`config.mk`:
```
export PLATFORM = ihp-sg13g2
export DESIGN_NAME = mcycle_scheduler_flat
export DESIGN_NICKNAME = d
export VERILOG_FILES = /design/src/rtl/mcycle_scheduler_if.sv /design/src/rtl/mcycle_scheduler.sv /design/src/flat_wrapper.sv
export SDC_FILE = /design/constraint.sdc
export NUM_CORES = 1
export LEC_CHECK = 0
export ABC_AREA = 0
export BUFFER_PORTS_ARGS = -buffer_cell sg13g2_buf_2
export CAP_MARGIN = 30
export CORE_MARGIN = 22
export CORE_UTILIZATION = 54
export CTS_BUF_LIST = sg13g2_buf_2
export CTS_CLUSTER_DIAMETER = 200
export DETAILED_ROUTE_END_ITERATION = 16
export PLACE_DENSITY = 0.89
export SYNTH_ARGS = -nofsm -noshare
export SYNTH_HDL_FRONTEND = slang
export SYNTH_SLANG_ARGS = --single-unit
export TNS_END_PERCENT = 20
```
`constraint.sdc`:
```
create_clock -name CLK -period 2.5 [get_ports CLK]
set_input_delay 0.5 -clock CLK [delete_from_list [all_inputs] [get_ports CLK]]
set_output_delay 0.5 -clock CLK [all_outputs]
set_load 0.005 [all_outputs]
```
`src/rtl/mcycle_scheduler_if.sv`:
```
// Execute/Write-back side signals of the MUL/DIV scheduler.
// The scheduler uses the slave modport; the pipeline side uses master.
interface mcycle_scheduler_if #(
    parameter int unsigned WIDTH = 32
);
    logic             Start_MCycle_E;
    logic             MCycleOp_E;
    logic [3:0]       WA3_E;
    logic             RegWrite_E;
    logic [WIDTH-1:0] Result_Unit;
    logic             RegWriteW;

    logic             Start_Unit;
    logic             Op_Unit;
    logic             Busy_MCycle_E;
    logic [3:0]       WA3_E_MCycle;
    logic             RegWrite_E_MCycle;
    logic             MCycleStructStall;
    logic             MCycleResultstall;
    logic             WE_WB_MCycle;
    logic             WB_Sel;
    logic [3:0]       WA3_WB;
    logic [WIDTH-1:0] WD_WB;

    modport slave (
        input  Start_MCycle_E, MCycleOp_E, WA3_E, RegWrite_E, Result_Unit, RegWriteW,
        output Start_Unit, Op_Unit, Busy_MCycle_E, WA3_E_MCycle, RegWrite_E_MCycle,
               MCycleStructStall, MCycleResultstall, WE_WB_MCycle, WB_Sel, WA3_WB, WD_WB
    );

    modport master (
        output Start_MCycle_E, MCycleOp_E, WA3_E, RegWrite_E, Result_Unit, RegWriteW,
        input  Start_Unit, Op_Unit, Busy_MCycle_E, WA3_E_MCycle, RegWrite_E_MCycle,
               MCycleStructStall, MCycleResultstall, WE_WB_MCycle, WB_Sel, WA3_WB, WD_WB
    );
endinterface

```
`src/rtl/mcycle_scheduler.sv`:
```
// Sequences the fixed-latency MUL/DIV unit and arbitrates the register-file write port.
// Define MCYCLE_PERF_EN to add saturating stall-cycle counters.
module mcycle_scheduler #(
    parameter int unsigned MUL_CYCLES = 4,
    parameter int unsigned DIV_CYCLES = 33,
    parameter int unsigned WIDTH      = 32
) (
    input  logic                     CLK,
    input  logic                     RESET,
    mcycle_scheduler_if.slave        bus_io
`ifdef MCYCLE_PERF_EN
    ,
    output logic [15:0]              PerfResultStall,
    output logic [15:0]              PerfStructStall
`endif
);
    localparam logic [5:0] MulCnt = 6'(MUL_CYCLES);
    localparam logic [5:0] DivCnt = 6'(DIV_CYCLES);

    typedef enum logic [1:0] {StIdle, StRun, StDone} state_e;

    state_e           state_q;
    logic [5:0]       cnt_q;
    logic             op_q;
    logic [3:0]       wa3_q;
    logic             rw_q;
    logic [WIDTH-1:0] wd_q;

    logic idle, busy, commit;

    always_ff @(posedge CLK or negedge RESET) begin
        if (!RESET) begin
            state_q <= StIdle;
            cnt_q   <= '0;
            op_q    <= 1'b0;
            wa3_q   <= '0;
            rw_q    <= 1'b0;
            wd_q    <= '0;
        end else begin
            unique case (state_q)
                StIdle: begin
                    if (bus_io.Start_MCycle_E) begin
                        op_q    <= bus_io.MCycleOp_E;
                        wa3_q   <= bus_io.WA3_E;
                        rw_q    <= bus_io.RegWrite_E;
                        cnt_q   <= bus_io.MCycleOp_E ? DivCnt : MulCnt;
                        state_q <= StRun;
                    end
                end
                StRun: begin
                    cnt_q <= cnt_q - 6'd1;
                    if (cnt_q == 6'd1) begin
                        wd_q    <= bus_io.Result_Unit;
                        state_q <= rw_q ? StDone : StIdle;
                    end
                end
                StDone: begin
                    if (!bus_io.RegWriteW) state_q <= StIdle;
                end
                default: state_q <= StIdle;
            endcase
        end
    end

    assign idle   = (state_q == StIdle);
    assign busy   = !idle;
    assign commit = (state_q == StDone) && !bus_io.RegWriteW;

    // RESET gates the start pulse so an asserted reset never launches the datapath.
    assign bus_io.Start_Unit        = RESET && idle && bus_io.Start_MCycle_E;
    assign bus_io.Op_Unit           = op_q;
    assign bus_io.Busy_MCycle_E     = busy;
    assign bus_io.WA3_E_MCycle      = busy ? wa3_q : 4'd0;
    assign bus_io.RegWrite_E_MCycle = busy && rw_q;
    assign bus_io.MCycleStructStall = bus_io.Start_MCycle_E && busy;
    assign bus_io.MCycleResultstall = (state_q == StDone) && bus_io.RegWriteW;
    assign bus_io.WE_WB_MCycle      = commit;
    assign bus_io.WB_Sel            = commit;
    assign bus_io.WA3_WB            = wa3_q;
    assign bus_io.WD_WB             = wd_q;

`ifdef MCYCLE_PERF_EN
    logic [15:0] perf_res_q, perf_struct_q;

    always_ff @(posedge CLK or negedge RESET) begin
        if (!RESET) begin
            perf_res_q    <= '0;
            perf_struct_q <= '0;
        end else begin
            if (bus_io.MCycleResultstall && (perf_res_q != 16'hFFFF)) begin
                perf_res_q <= perf_res_q + 16'd1;
            end
            if (bus_io.MCycleStructStall && (perf_struct_q != 16'hFFFF)) begin
                perf_struct_q <= perf_struct_q + 16'd1;
            end
        end
    end

    assign PerfResultStall = perf_res_q;
    assign PerfStructStall = perf_struct_q;
`endif
endmodule

```
`src/flat_wrapper.sv`:
```
// flat-port wrapper written by rule: the top's interface ports become plain ports
module mcycle_scheduler_flat 
#(
    parameter int unsigned MUL_CYCLES = 4,
    parameter int unsigned DIV_CYCLES = 33,
    parameter int unsigned WIDTH      = 32
)
  (CLK, RESET, bus_io_Start_MCycle_E, bus_io_MCycleOp_E, bus_io_WA3_E, bus_io_RegWrite_E, bus_io_Result_Unit, bus_io_RegWriteW, bus_io_Start_Unit, bus_io_Op_Unit, bus_io_Busy_MCycle_E, bus_io_WA3_E_MCycle, bus_io_RegWrite_E_MCycle, bus_io_MCycleStructStall, bus_io_MCycleResultstall, bus_io_WE_WB_MCycle, bus_io_WB_Sel, bus_io_WA3_WB, bus_io_WD_WB);
  mcycle_scheduler_if #(.WIDTH(WIDTH)) bus_io_i ();
  input  logic CLK;
  input  logic RESET;
  input wire logic [$bits(bus_io_i.Start_MCycle_E)-1:0] bus_io_Start_MCycle_E;
  input wire logic [$bits(bus_io_i.MCycleOp_E)-1:0] bus_io_MCycleOp_E;
  input wire logic [$bits(bus_io_i.WA3_E)-1:0] bus_io_WA3_E;
  input wire logic [$bits(bus_io_i.RegWrite_E)-1:0] bus_io_RegWrite_E;
  input wire logic [$bits(bus_io_i.Result_Unit)-1:0] bus_io_Result_Unit;
  input wire logic [$bits(bus_io_i.RegWriteW)-1:0] bus_io_RegWriteW;
  output wire logic [$bits(bus_io_i.Start_Unit)-1:0] bus_io_Start_Unit;
  output wire logic [$bits(bus_io_i.Op_Unit)-1:0] bus_io_Op_Unit;
  output wire logic [$bits(bus_io_i.Busy_MCycle_E)-1:0] bus_io_Busy_MCycle_E;
  output wire logic [$bits(bus_io_i.WA3_E_MCycle)-1:0] bus_io_WA3_E_MCycle;
  output wire logic [$bits(bus_io_i.RegWrite_E_MCycle)-1:0] bus_io_RegWrite_E_MCycle;
  output wire logic [$bits(bus_io_i.MCycleStructStall)-1:0] bus_io_MCycleStructStall;
  output wire logic [$bits(bus_io_i.MCycleResultstall)-1:0] bus_io_MCycleResultstall;
  output wire logic [$bits(bus_io_i.WE_WB_MCycle)-1:0] bus_io_WE_WB_MCycle;
  output wire logic [$bits(bus_io_i.WB_Sel)-1:0] bus_io_WB_Sel;
  output wire logic [$bits(bus_io_i.WA3_WB)-1:0] bus_io_WA3_WB;
  output wire logic [$bits(bus_io_i.WD_WB)-1:0] bus_io_WD_WB;
  assign bus_io_i.Start_MCycle_E = bus_io_Start_MCycle_E;
  assign bus_io_i.MCycleOp_E = bus_io_MCycleOp_E;
  assign bus_io_i.WA3_E = bus_io_WA3_E;
  assign bus_io_i.RegWrite_E = bus_io_RegWrite_E;
  assign bus_io_i.Result_Unit = bus_io_Result_Unit;
  assign bus_io_i.RegWriteW = bus_io_RegWriteW;
  assign bus_io_Start_Unit = bus_io_i.Start_Unit;
  assign bus_io_Op_Unit = bus_io_i.Op_Unit;
  assign bus_io_Busy_MCycle_E = bus_io_i.Busy_MCycle_E;
  assign bus_io_WA3_E_MCycle = bus_io_i.WA3_E_MCycle;
  assign bus_io_RegWrite_E_MCycle = bus_io_i.RegWrite_E_MCycle;
  assign bus_io_MCycleStructStall = bus_io_i.MCycleStructStall;
  assign bus_io_MCycleResultstall = bus_io_i.MCycleResultstall;
  assign bus_io_WE_WB_MCycle = bus_io_i.WE_WB_MCycle;
  assign bus_io_WB_Sel = bus_io_i.WB_Sel;
  assign bus_io_WA3_WB = bus_io_i.WA3_WB;
  assign bus_io_WD_WB = bus_io_i.WD_WB;
  mcycle_scheduler #(.MUL_CYCLES(MUL_CYCLES), .DIV_CYCLES(DIV_CYCLES), .WIDTH(WIDTH)) u_core (.CLK(CLK), .RESET(RESET), .bus_io(bus_io_i));
endmodule
```
==> impl_metrics.env, run 1 <==
export IMPL_detail_route_drc_violations=0
export IMPL_slew_headroom_pct=88.90
export IMPL_slew_viol_final=0
export IMPL_stdcell_count=254
export IMPL_power_leakage_nw=156.7
export IMPL_worstMarginPinSlew_ps=278.3
export IMPL_skew_ps=7.023
export IMPL_worstSetupPathType="flip-flop to primary output"
export IMPL_grt_pass1_vias=1548
export IMPL_yosysTopAreaCell="dfrbpq_1"
export IMPL_cts_tree="done"
export IMPL_cts_buffer_depth=2
export IMPL_dr_pass1_iters=4
export IMPL_drv_cap=0
export IMPL_worst_r2r_cell_count=5
export IMPL_clk_pin_slew_ps=60
export IMPL_grt_max_degree=9
export IMPL_die_w_um=125.9
export IMPL_die_area_um2=15860
export IMPL_ctsHoldBuffers=0
export IMPL_setup_slack_ps=1017
export IMPL_hold_path_depth=1
export IMPL_nNetsFinal=296
export IMPL_period_share_pct=59.34
export IMPL_power_total_mw=2.699
export IMPL_drive_gt1_share_pct=38.98
export IMPL_setup_viol=0
export IMPL_critPathMaxFanout=7
export IMPL_required_ps=2000
export IMPL_wl_metal4_um=36
export IMPL_antenna_found_initial=0
export IMPL_cts_root_buffer="buf_2"
export IMPL_final_common_cell="buf_2"
export IMPL_ys_seq_elements=46
export IMPL_netlist_area_um2=3625
export IMPL_final_cell_mix="buf_2, dfrbpq_1, mux2_1"
export IMPL_timing_hold_ws_ps=322.4
export IMPL_io_pins=90
export IMPL_cp_end_kind="primary output"
export IMPL_grt_overflow=0
export IMPL_cts_made_buffers=9
export IMPL_finalHoldViolCount=0
export IMPL_numPortBuffers=89
export IMPL_max_freq_ghz=0.6741
export IMPL_ys_seq_area_share_pct=62.16
export IMPL_drtIter0Drc=55
export IMPL_clock_latency_ps=250
export IMPL_syn_num_nets=190
export IMPL_ir_drop_uv=3589
export IMPL_grt_usage_pct=6.477
export IMPL_initial_utilization_pct=55.97
export IMPL_num_vias=1431
export IMPL_grt_pass1_wl_um=10950
export IMPL_outcome="complete, no violations"
export IMPL_syn2layout_area_growth_pct=24.37
export IMPL_rows=21
export IMPL_die_h_um=125.9
export IMPL_yosysTopAreaCellShare_pct=62.16
export IMPL_postCtsSetupRepairBufs=0
export IMPL_dp_hpwl_um=6299
export IMPL_synth_area_leaders="dfrbpq_1, mux2_1, nor2b_1"
export IMPL_hold_path_class="flip-flop to flip-flop"
export IMPL_place_inst=243
export IMPL_cp_start_kind="flip-flop"
export IMPL_antenna_cells=0
export IMPL_routed_wl_um=7414
export IMPL_ys_types=25
export IMPL_gp_congestion=0.6008
export IMPL_ant_nets=0
export IMPL_cts_sinks=46
export IMPL_vias_per_cell=5.634
export IMPL_wl_metal3_um=3884
export IMPL_taps=0
export IMPL_syn_area_per_cell_um2=24.49
export IMPL_wl_per_cell_um=29.19
export IMPL_drt_metal2_wl_um=3493
export IMPL_final_setup_tns_ps=0
export IMPL_critPathArrivalTime_ps=980
export IMPL_post_cts_resized=0
export IMPL_h_tree_depth=3
export IMPL_period_minus_slack_ps=1483
export IMPL_ys_warn_count=1
export IMPL_p_per_area_nw_per_um2=598.7
export IMPL_coreArea_um2=6477
export IMPL_fanout_violations=0
export IMPL_syn_instance_count=148
export IMPL_dp_slack_ps=1171
export IMPL_rsz0062_at_grt="false"
-- routing by layer --
layer / vias up / track usage (%) / share of wire [%]
Metal2: 647 / 14.16 / 47
Metal4: 0 / 0 / 0.49
Metal5: - / 0 / 0
Metal3: 16 / 11.96 / 52
Metal1: 768 / - / -
-- state kept, by name, summed over array words and instances (netlist names) --
name / count
u_core.cnt_q: 6
u_core.bus_io.WA3_WB: 4
u_core.state_q: 2
u_core.bus_io.WD_WB: 32
u_core.rw_q: 1
u_core.bus_io.Op_Unit: 1
-- final timing paths --
kind                                                      from                                   to  slack [ps]
min in group asynchronous                                RESET          u_core.cnt_q[2]$_DFFE_PN0P_         470
max reg2reg                        u_core.cnt_q[2]$_DFFE_PN0P_   u_core.bus_io.WD_WB[1]$_DFFE_PN0P_        1150
max                              u_core.state_q[1]$_DFFE_PN0P_               bus_io_WA3_E_MCycle[0]        1020
max in group asynchronous                                RESET   u_core.bus_io.WD_WB[7]$_DFFE_PN0P_        1500
min reg2reg                u_core.bus_io.WD_WB[22]$_DFFE_PN0P_  u_core.bus_io.WD_WB[22]$_DFFE_PN0P_         320
min                        u_core.bus_io.WD_WB[22]$_DFFE_PN0P_  u_core.bus_io.WD_WB[22]$_DFFE_PN0P_         320
-- report_power, final --
group | total, mW | switching [mW] | internal (mW)
Clock | 0.216 | 0.142 | 0.0735
Combinational | 0.843 | 0.334 | 0.509
Sequential | 1.64 | 0.146 | 1.49
-- layout make-up --
type                       instances  area, um^2
fill                             290        1969
clock inverter                     2       10.89
timing repair buffer             104       916.3
clock buffer                       9       81.65
sequential                        46        2253
inverter                           5       27.22
multi-input combinational         88        1219
-- synth_stat cells --
library cell  count
nand2b_1          1
buf_4             1
nor4_1            2
mux2_1           41
nand3_1           1
nor4_2            1
nor2_1            5
a21oi_1           4
dfrbpq_1         46
and2_1            2
buf_1             3
a22oi_1           1
nor3_1            1
nor2b_1          12
o21ai_1           4
and3_1            1
or3_1             1
inv_1             5
nand2_1           1
a21o_1            2
nand3b_1          3
a221oi_1          3
buf_8             3
buf_2             2
or2_1             2
-- kinds of logic after synthesis --
| family | Yosys count | synth area share [%] |
|---|---|---|
| DFF | 46 | 62.16 |
| muxes | 41 | 20.52 |
| and+or+nand+nor | 33 | 8.909 |
| AOI/OAI and AO/OA | 14 | 4.203 |
| buffers and inverters | 14 | 4.204 |
-- per-stage QoR --
stage | area [um^2] | util (%)
global route | 4509 | 69.61
finish | 4509 | 69.61
detailed placement | 4416 | 68.18
floorplan | 3625 | -
CTS | 4509 | 69.61
global placement | 4416 | 68.18
-- critical path: stages, from the launching register on --
cell and delay, ps:
dfrbpq_1 220, nor2_1 180, buf_1 190, nor2b_1 60
buf_2 80
No activity file was read; power rests on OpenSTA's default activity.
==> run 2, diff against run 1 <==
--- a/config.mk
+++ b/config.mk
@@ -9,11 +9,11 @@
 export BUFFER_PORTS_ARGS = -buffer_cell sg13g2_buf_2
 export CAP_MARGIN = 30
 export CORE_MARGIN = 22
-export CORE_UTILIZATION = 54
+export CORE_UTILIZATION = 50
 export CTS_BUF_LIST = sg13g2_buf_2
 export CTS_CLUSTER_DIAMETER = 200
 export DETAILED_ROUTE_END_ITERATION = 16
-export PLACE_DENSITY = 0.89
+export PLACE_DENSITY = 0.83
 export SYNTH_ARGS = -nofsm -noshare
 export SYNTH_HDL_FRONTEND = slang
 export SYNTH_SLANG_ARGS = --single-unit
==> constraint.sdc (replaced) <==
create_clock -name CLK -period 1.4 [get_ports CLK]
set_input_delay 0.28 -clock CLK [delete_from_list [all_inputs] [get_ports CLK]]
set_output_delay 0.28 -clock CLK [all_outputs]
set_load 0.005 [all_outputs]
==> run 2 against run 1 <==
  * Clock skew increased by 4.1 ps
  * Die area is 5.2% higher
  * Core utilization is 5.3 points lower
  * Worst setup slack lost 880 ps
  * Non-clock buffer count up 4
  * Final cell count rose by 1.6%
  * Largest cell class unchanged
==> impl_metrics.env, run 2 (synthesis results as in run 1) <==
export IMPL_cp_startpoint="u_core.state_q[1]$_DFFE_PN0P_"
export IMPL_drt_metal2_wl_um=3697
export IMPL_power_switching_mw=1.103
export IMPL_antenna_found_initial=0
export IMPL_clk_pin_slew_ps=70
export IMPL_outcome="complete, no violations"
export IMPL_top_layer="Metal4"
export IMPL_die_area_um2=16680
export IMPL_ant_nets=0
export IMPL_wl_per_cell_um=28.24
export IMPL_place_inst=247
export IMPL_critPathMaxFanout=6
export IMPL_cts_sinks=46
export IMPL_setup_slack_ps=132.8
export IMPL_post_route_util_pct=64.28
export IMPL_cts_root_buffer="buf_2"
export IMPL_cts_buffer_depth=2
export IMPL_io_pins=90
export IMPL_p_clk_share_pct=8.1
export IMPL_finalHoldViolCount=0
export IMPL_power_frac_seq_pct=60.6
export IMPL_p_per_area_nw_per_um2=1061
export IMPL_multi_input_area_um2=1219
export IMPL_grt_usage_pct=6.085
export IMPL_drv_cap=0
export IMPL_initial_utilization_pct=51.31
export IMPL_taps=0
export IMPL_routed_wl_um=7286
export IMPL_rows=22
export IMPL_wl_metal3_um=3542
export IMPL_swShare_pct=22.89
export IMPL_fanout_violations=0
export IMPL_clock_latency_ps=250
export IMPL_final_common_cell="buf_2"
export IMPL_postCtsSetupRepairBufs=0
export IMPL_r2r_start="u_core.cnt_q[2]$_DFFE_PN0P_"
export IMPL_skew_ps=11.10
export IMPL_power_leakage_nw=192.4
export IMPL_cp_end_kind="primary output"
export IMPL_period_share_pct=90.52
export IMPL_antenna_cells=0
export IMPL_dr_pass1_iters=4
export IMPL_final_setup_tns_ps=0
export IMPL_cts_tree="done"
export IMPL_gp_congestion=0.5352
export IMPL_cp_cell_sequence="nor2_1, buf_1, nor2b_1, buf_2"
export IMPL_grt_max_degree=9
export IMPL_rsz0062_at_grt="false"
export IMPL_detail_route_drc_violations=0
export IMPL_critPathArrivalTime_ps=990
export IMPL_final_area_um2=4541
export IMPL_dp_hpwl_um=6068
export IMPL_worstSetupPathType="flip-flop to primary output"
export IMPL_cp_top_family="simple AND/OR/NAND/NOR gates"
export IMPL_coreArea_um2=7065
export IMPL_ctsHoldBuffers=0
export IMPL_post_cts_resized=0
export IMPL_cts_made_buffers=9
export IMPL_critPathMaxStageDelay_ps=210
export IMPL_fillers=333
export IMPL_grt_pass1_vias=1554
export IMPL_grt_overflow=0
export IMPL_stdcell_count=258
export IMPL_crit_path_top_delay_cell="dfrbpq_1"
export IMPL_wl_metal4_um=47
export IMPL_largest_reg_flops=32
export IMPL_syn2layout_area_growth_pct=25.28
export IMPL_dp_slack_ps=262.2
export IMPL_internal_power_mw=3.714
export IMPL_slew_headroom_pct=89.41
export IMPL_cp_buffers_inverters=2
export IMPL_nNetsFinal=300
export IMPL_cp_start_kind="flip-flop"
export IMPL_final_cell_mix="buf_2, dfrbpq_1, mux2_1"
export IMPL_worstMarginPinSlew_ps=265.6
export IMPL_required_ps=1120
export IMPL_grt_pass1_wl_um=10530
export IMPL_drive_gt1_share_pct=39.15
export IMPL_vias_per_cell=5.492
export IMPL_num_vias=1417
export IMPL_hold_path_class="input port to async pin"
export IMPL_die_h_um=129.2
export IMPL_slew_viol_final=0
export IMPL_postPlaceCellArea_um2=4449
export IMPL_setup_viol=0
export IMPL_die_w_um=129.2
export IMPL_max_freq_ghz=0.7891
export IMPL_p_comb_share_pct=31.3
export IMPL_period_minus_slack_ps=1267
export IMPL_drtIter0Drc=52
export IMPL_h_tree_depth=3
export IMPL_ir_drop_uv=4908
export IMPL_numPortBuffers=89
export IMPL_regArea_um2=2253
[run 2: changes by cell type in the layout (fill, tap and decap cells not counted), sizes merged]
cell / delta
buf: +4
[run 2: power groups by stage]
stage / logic [mW] / clock network [mW] / registers [mW]
after CTS: 1.54 / 0.407 / 2.92
after detailed placement: 1.53 / 0 / 2.96
final: 1.51 / 0.393 / 2.92
after floorplan: 0.829 / 0 / 2.92
after global routing: 1.65 / 0.452 / 2.97
after global placement: 1.50 / 0 / 2.95
[run 2: cell type report]
type	instances	share of cell area [%]
inverter	5	0.5993
clock buffer	9	1.798
multi-input combinational	88	26.85
clock inverter	2	0.2397
timing repair buffer	108	20.89
sequential	46	49.62
[run 2: per-stage QoR]
step           hold slack (ps)  power, mW
2_1_floorplan            288.9      3.745
3_3_place_gp             309.0      4.449
3_5_place_dp             309.0      4.484
4_1_cts                  188.3      4.868
5_1_grt                  159.2      5.071
6_report                 205.6      4.817
[run 2: routing by layer]
layer	global-route usage, %	up-vias
Metal1	-	777
Metal2	15.26	636
Metal3	9.768	4
Metal4	0	0
Metal5	0	-
[run 2: worst register-to-register path: stages (launching register included)]
cell	delay [ps]
dfrbpq_1	250
nor4_2	200
nand3_1	110
buf_2	140
buf_1	190
mux2_1	180
[run 2: worst paths after layout]
check | endpoint | slack (ps) | depth (start not counted)
max | bus_io_WA3_E_MCycle[2] | 130 | 4
min | u_core.cnt_q[0]$_DFFE_PN0P_ | 210 | 1
max reg2reg | u_core.bus_io.WD_WB[12]$_DFFE_PN0P_ | 220 | 5
min reg2reg | u_core.bus_io.WD_WB[26]$_DFFE_PN0P_ | 320 | 1
max in group asynchronous | u_core.bus_io.WD_WB[29]$_DFFE_PN0P_ | 650 | 4
min in group CLK | u_core.bus_io.WD_WB[14]$_DFFE_PN0P_ | 210 | 2
==> run 3, diff against run 2 <==
--- a/config.mk
+++ b/config.mk
@@ -7,13 +7,12 @@
 export LEC_CHECK = 0
 export ABC_AREA = 0
 export BUFFER_PORTS_ARGS = -buffer_cell sg13g2_buf_2
-export CAP_MARGIN = 30
+export CAP_MARGIN = 5
 export CORE_MARGIN = 22
-export CORE_UTILIZATION = 50
+export CORE_UTILIZATION = 35
 export CTS_BUF_LIST = sg13g2_buf_2
 export CTS_CLUSTER_DIAMETER = 200
 export DETAILED_ROUTE_END_ITERATION = 16
-export PLACE_DENSITY = 0.83
 export SYNTH_ARGS = -nofsm -noshare
 export SYNTH_HDL_FRONTEND = slang
 export SYNTH_SLANG_ARGS = --single-unit
==> run 3 against run 2 <==
  * Die area is 27% higher
  * Core utilization decreased by 19 points
  * Maximum frequency rose by 3.2%
  * Final area down 0.24%
==> impl_metrics.env, run 3 (synthesis results as in run 1) <==
export IMPL_outcome="complete, no violations"
export IMPL_antenna_cells=0
export IMPL_cts_made_buffers=9
export IMPL_crit_path_top_delay_cell="nand3_1"
export IMPL_drive_gt1_share_pct=40.78
export IMPL_dr_pass1_iters=4
export IMPL_grt_pass1_vias=1583
export IMPL_required_ps=1530
export IMPL_final_cell_mix="buf_2, dfrbpq_1, mux2_1"
export IMPL_post_route_util_pct=45.52
export IMPL_die_w_um=145.8
export IMPL_wl_per_cell_um=30.07
export IMPL_taps=0
export IMPL_clock_latency_ps=250
export IMPL_fillers=593
export IMPL_cp_top_family="simple AND/OR/NAND/NOR gates"
export IMPL_ir_drop_uv=9403
export IMPL_grt_usage_pct=5.054
export IMPL_cp_startpoint="u_core.cnt_q[2]$_DFFE_PN0P_"
export IMPL_critPathArrivalTime_ps=1350
export IMPL_hold_path_depth=2
export IMPL_min_from="bus_io_WA3_E[2]"
export IMPL_drv_cap=0
export IMPL_grt_max_degree=9
export IMPL_cp_end_kind="flip-flop"
export IMPL_die_h_um=145.8
export IMPL_post_cts_resized=0
export IMPL_rows=26
export IMPL_syn2layout_area_growth_pct=24.98
export IMPL_critPathMaxFanout=8
export IMPL_clk_pin_slew_ps=80
export IMPL_skew_ps=13.49
export IMPL_dp_hpwl_um=6360
export IMPL_cp_cell_sequence="nor4_2, nand3_1, buf_2, mux2_1"
export IMPL_h_tree_depth=3
export IMPL_cp_buffers_inverters=1
export IMPL_nNetsFinal=297
export IMPL_final_common_cell="buf_2"
export IMPL_setup_viol=0
export IMPL_vias_per_cell=5.580
export IMPL_ant_nets=0
export IMPL_coreArea_um2=9954
export IMPL_hold_path_class="input port to flip-flop"
export IMPL_holdPathEnd="u_core.bus_io.WA3_WB[2]$_DFFE_PN0P_"
export IMPL_ctsHoldBuffers=0
export IMPL_drtIter0Drc=71
export IMPL_numPortBuffers=89
export IMPL_fanout_violations=0
export IMPL_die_area_um2=21250
export IMPL_cts_tree="done"
export IMPL_grt_overflow=0
export IMPL_r2r_end="u_core.bus_io.WD_WB[9]$_DFFE_PN0P_"
export IMPL_antenna_found_initial=0
export IMPL_gp_congestion=0.5656
export IMPL_cts_root_buffer="buf_2"
export IMPL_cp_start_kind="flip-flop"
export IMPL_period_minus_slack_ps=1228
export IMPL_initial_utilization_pct=36.42
export IMPL_worst_r2r_cell_count=4
export IMPL_largest_reg_flops=32
export IMPL_r2r_setup_slack_ps=170
export IMPL_finalHoldViolCount=0
export IMPL_io_pins=90
export IMPL_r2r_start="u_core.cnt_q[2]$_DFFE_PN0P_"
export IMPL_num_vias=1423
export IMPL_grt_pass1_wl_um=11660
export IMPL_worstMarginPinSlew_ps=253.4
export IMPL_power_leakage_nw=364.9
export IMPL_slew_viol_final=0
export IMPL_rsz0062_at_grt="false"
export IMPL_critPathMaxStageDelay_ps=270
export IMPL_max_freq_ghz=0.8144
export IMPL_p_per_area_nw_per_um2=1064
export IMPL_slew_headroom_pct=89.90
export IMPL_detail_route_drc_violations=0
export IMPL_cts_buffer_depth=2
export IMPL_final_setup_tns_ps=0
export IMPL_period_share_pct=87.71
export IMPL_cts_sinks=46
export IMPL_postCtsSetupRepairBufs=0
export IMPL_routed_wl_um=7669
export IMPL_worstSetupPathType="flip-flop to flip-flop"
run 3: cell count changes in the layout (fill, tap and decap cells not counted), sizes merged:
cell | before | now
buf | 117 | 114
run 3: worst max path at each step:
stage / cells past startpoint / slack, ps / end
final: 4 / 170 / u_core.bus_io.WD_WB[9]$_DFFE_PN0P_
after global routing: 4 / 50 / u_core.bus_io.WD_WB[7]$_DFFE_PN0P_
after CTS: 4 / 120 / bus_io_WA3_E_MCycle[1]
after detailed placement: 4 / 190 / u_core.bus_io.WD_WB[9]$_DFFE_PN0P_
after global placement: 4 / 230 / u_core.bus_io.WD_WB[11]$_DFFE_PN0P_
after floorplan: 4 / 480 / bus_io_Start_Unit
run 3: stage by stage:
step | hold WS, ps | std cells | total power, mW | setup WS (ps) | instance area [um^2]
2_1_floorplan | 288.9 | 148 | 3.745 | 477.2 | 3625
3_3_place_gp | 308.7 | 244 | 4.466 | 234.9 | 4436
3_5_place_dp | 309.0 | 244 | 4.486 | 190.6 | 4436
4_1_cts | 197.5 | 255 | 4.885 | 117.9 | 4529
5_1_grt | 173.2 | 255 | 5.097 | 53.93 | 4531
6_report | 210.7 | 255 | 4.822 | 172.0 | 4531
run 3: area by class of cell:
class,instances,area [um^2],area share [%]
Clock buffer,9,81.65,1.802
Clock inverter,2,10.89,0.2403
Inverter,5,27.22,0.6007
Multi-Input combinational cell,88,1219,26.91
Sequential cell,46,2253,49.74
Timing Repair Buffer,105,938.0,20.70
run 3: report_power, final:
group	switching [mW]	internal (mW)	total, mW
registers	0.252	2.67	2.92
clock network	0.274	0.132	0.406
logic	0.580	0.918	1.50
total	1.11	3.72	4.82
run 3: layer usage:
| layer | track usage [%] | routed length (um) | up-vias |
|---|---|---|---|
| Metal1 | - | - | 766 |
| Metal2 | 12.33 | 4110 | 653 |
| Metal3 | 8.339 | 3544 | 4 |
| Metal4 | 0 | 14 | 0 |
| Metal5 | 0 | 0 | - |
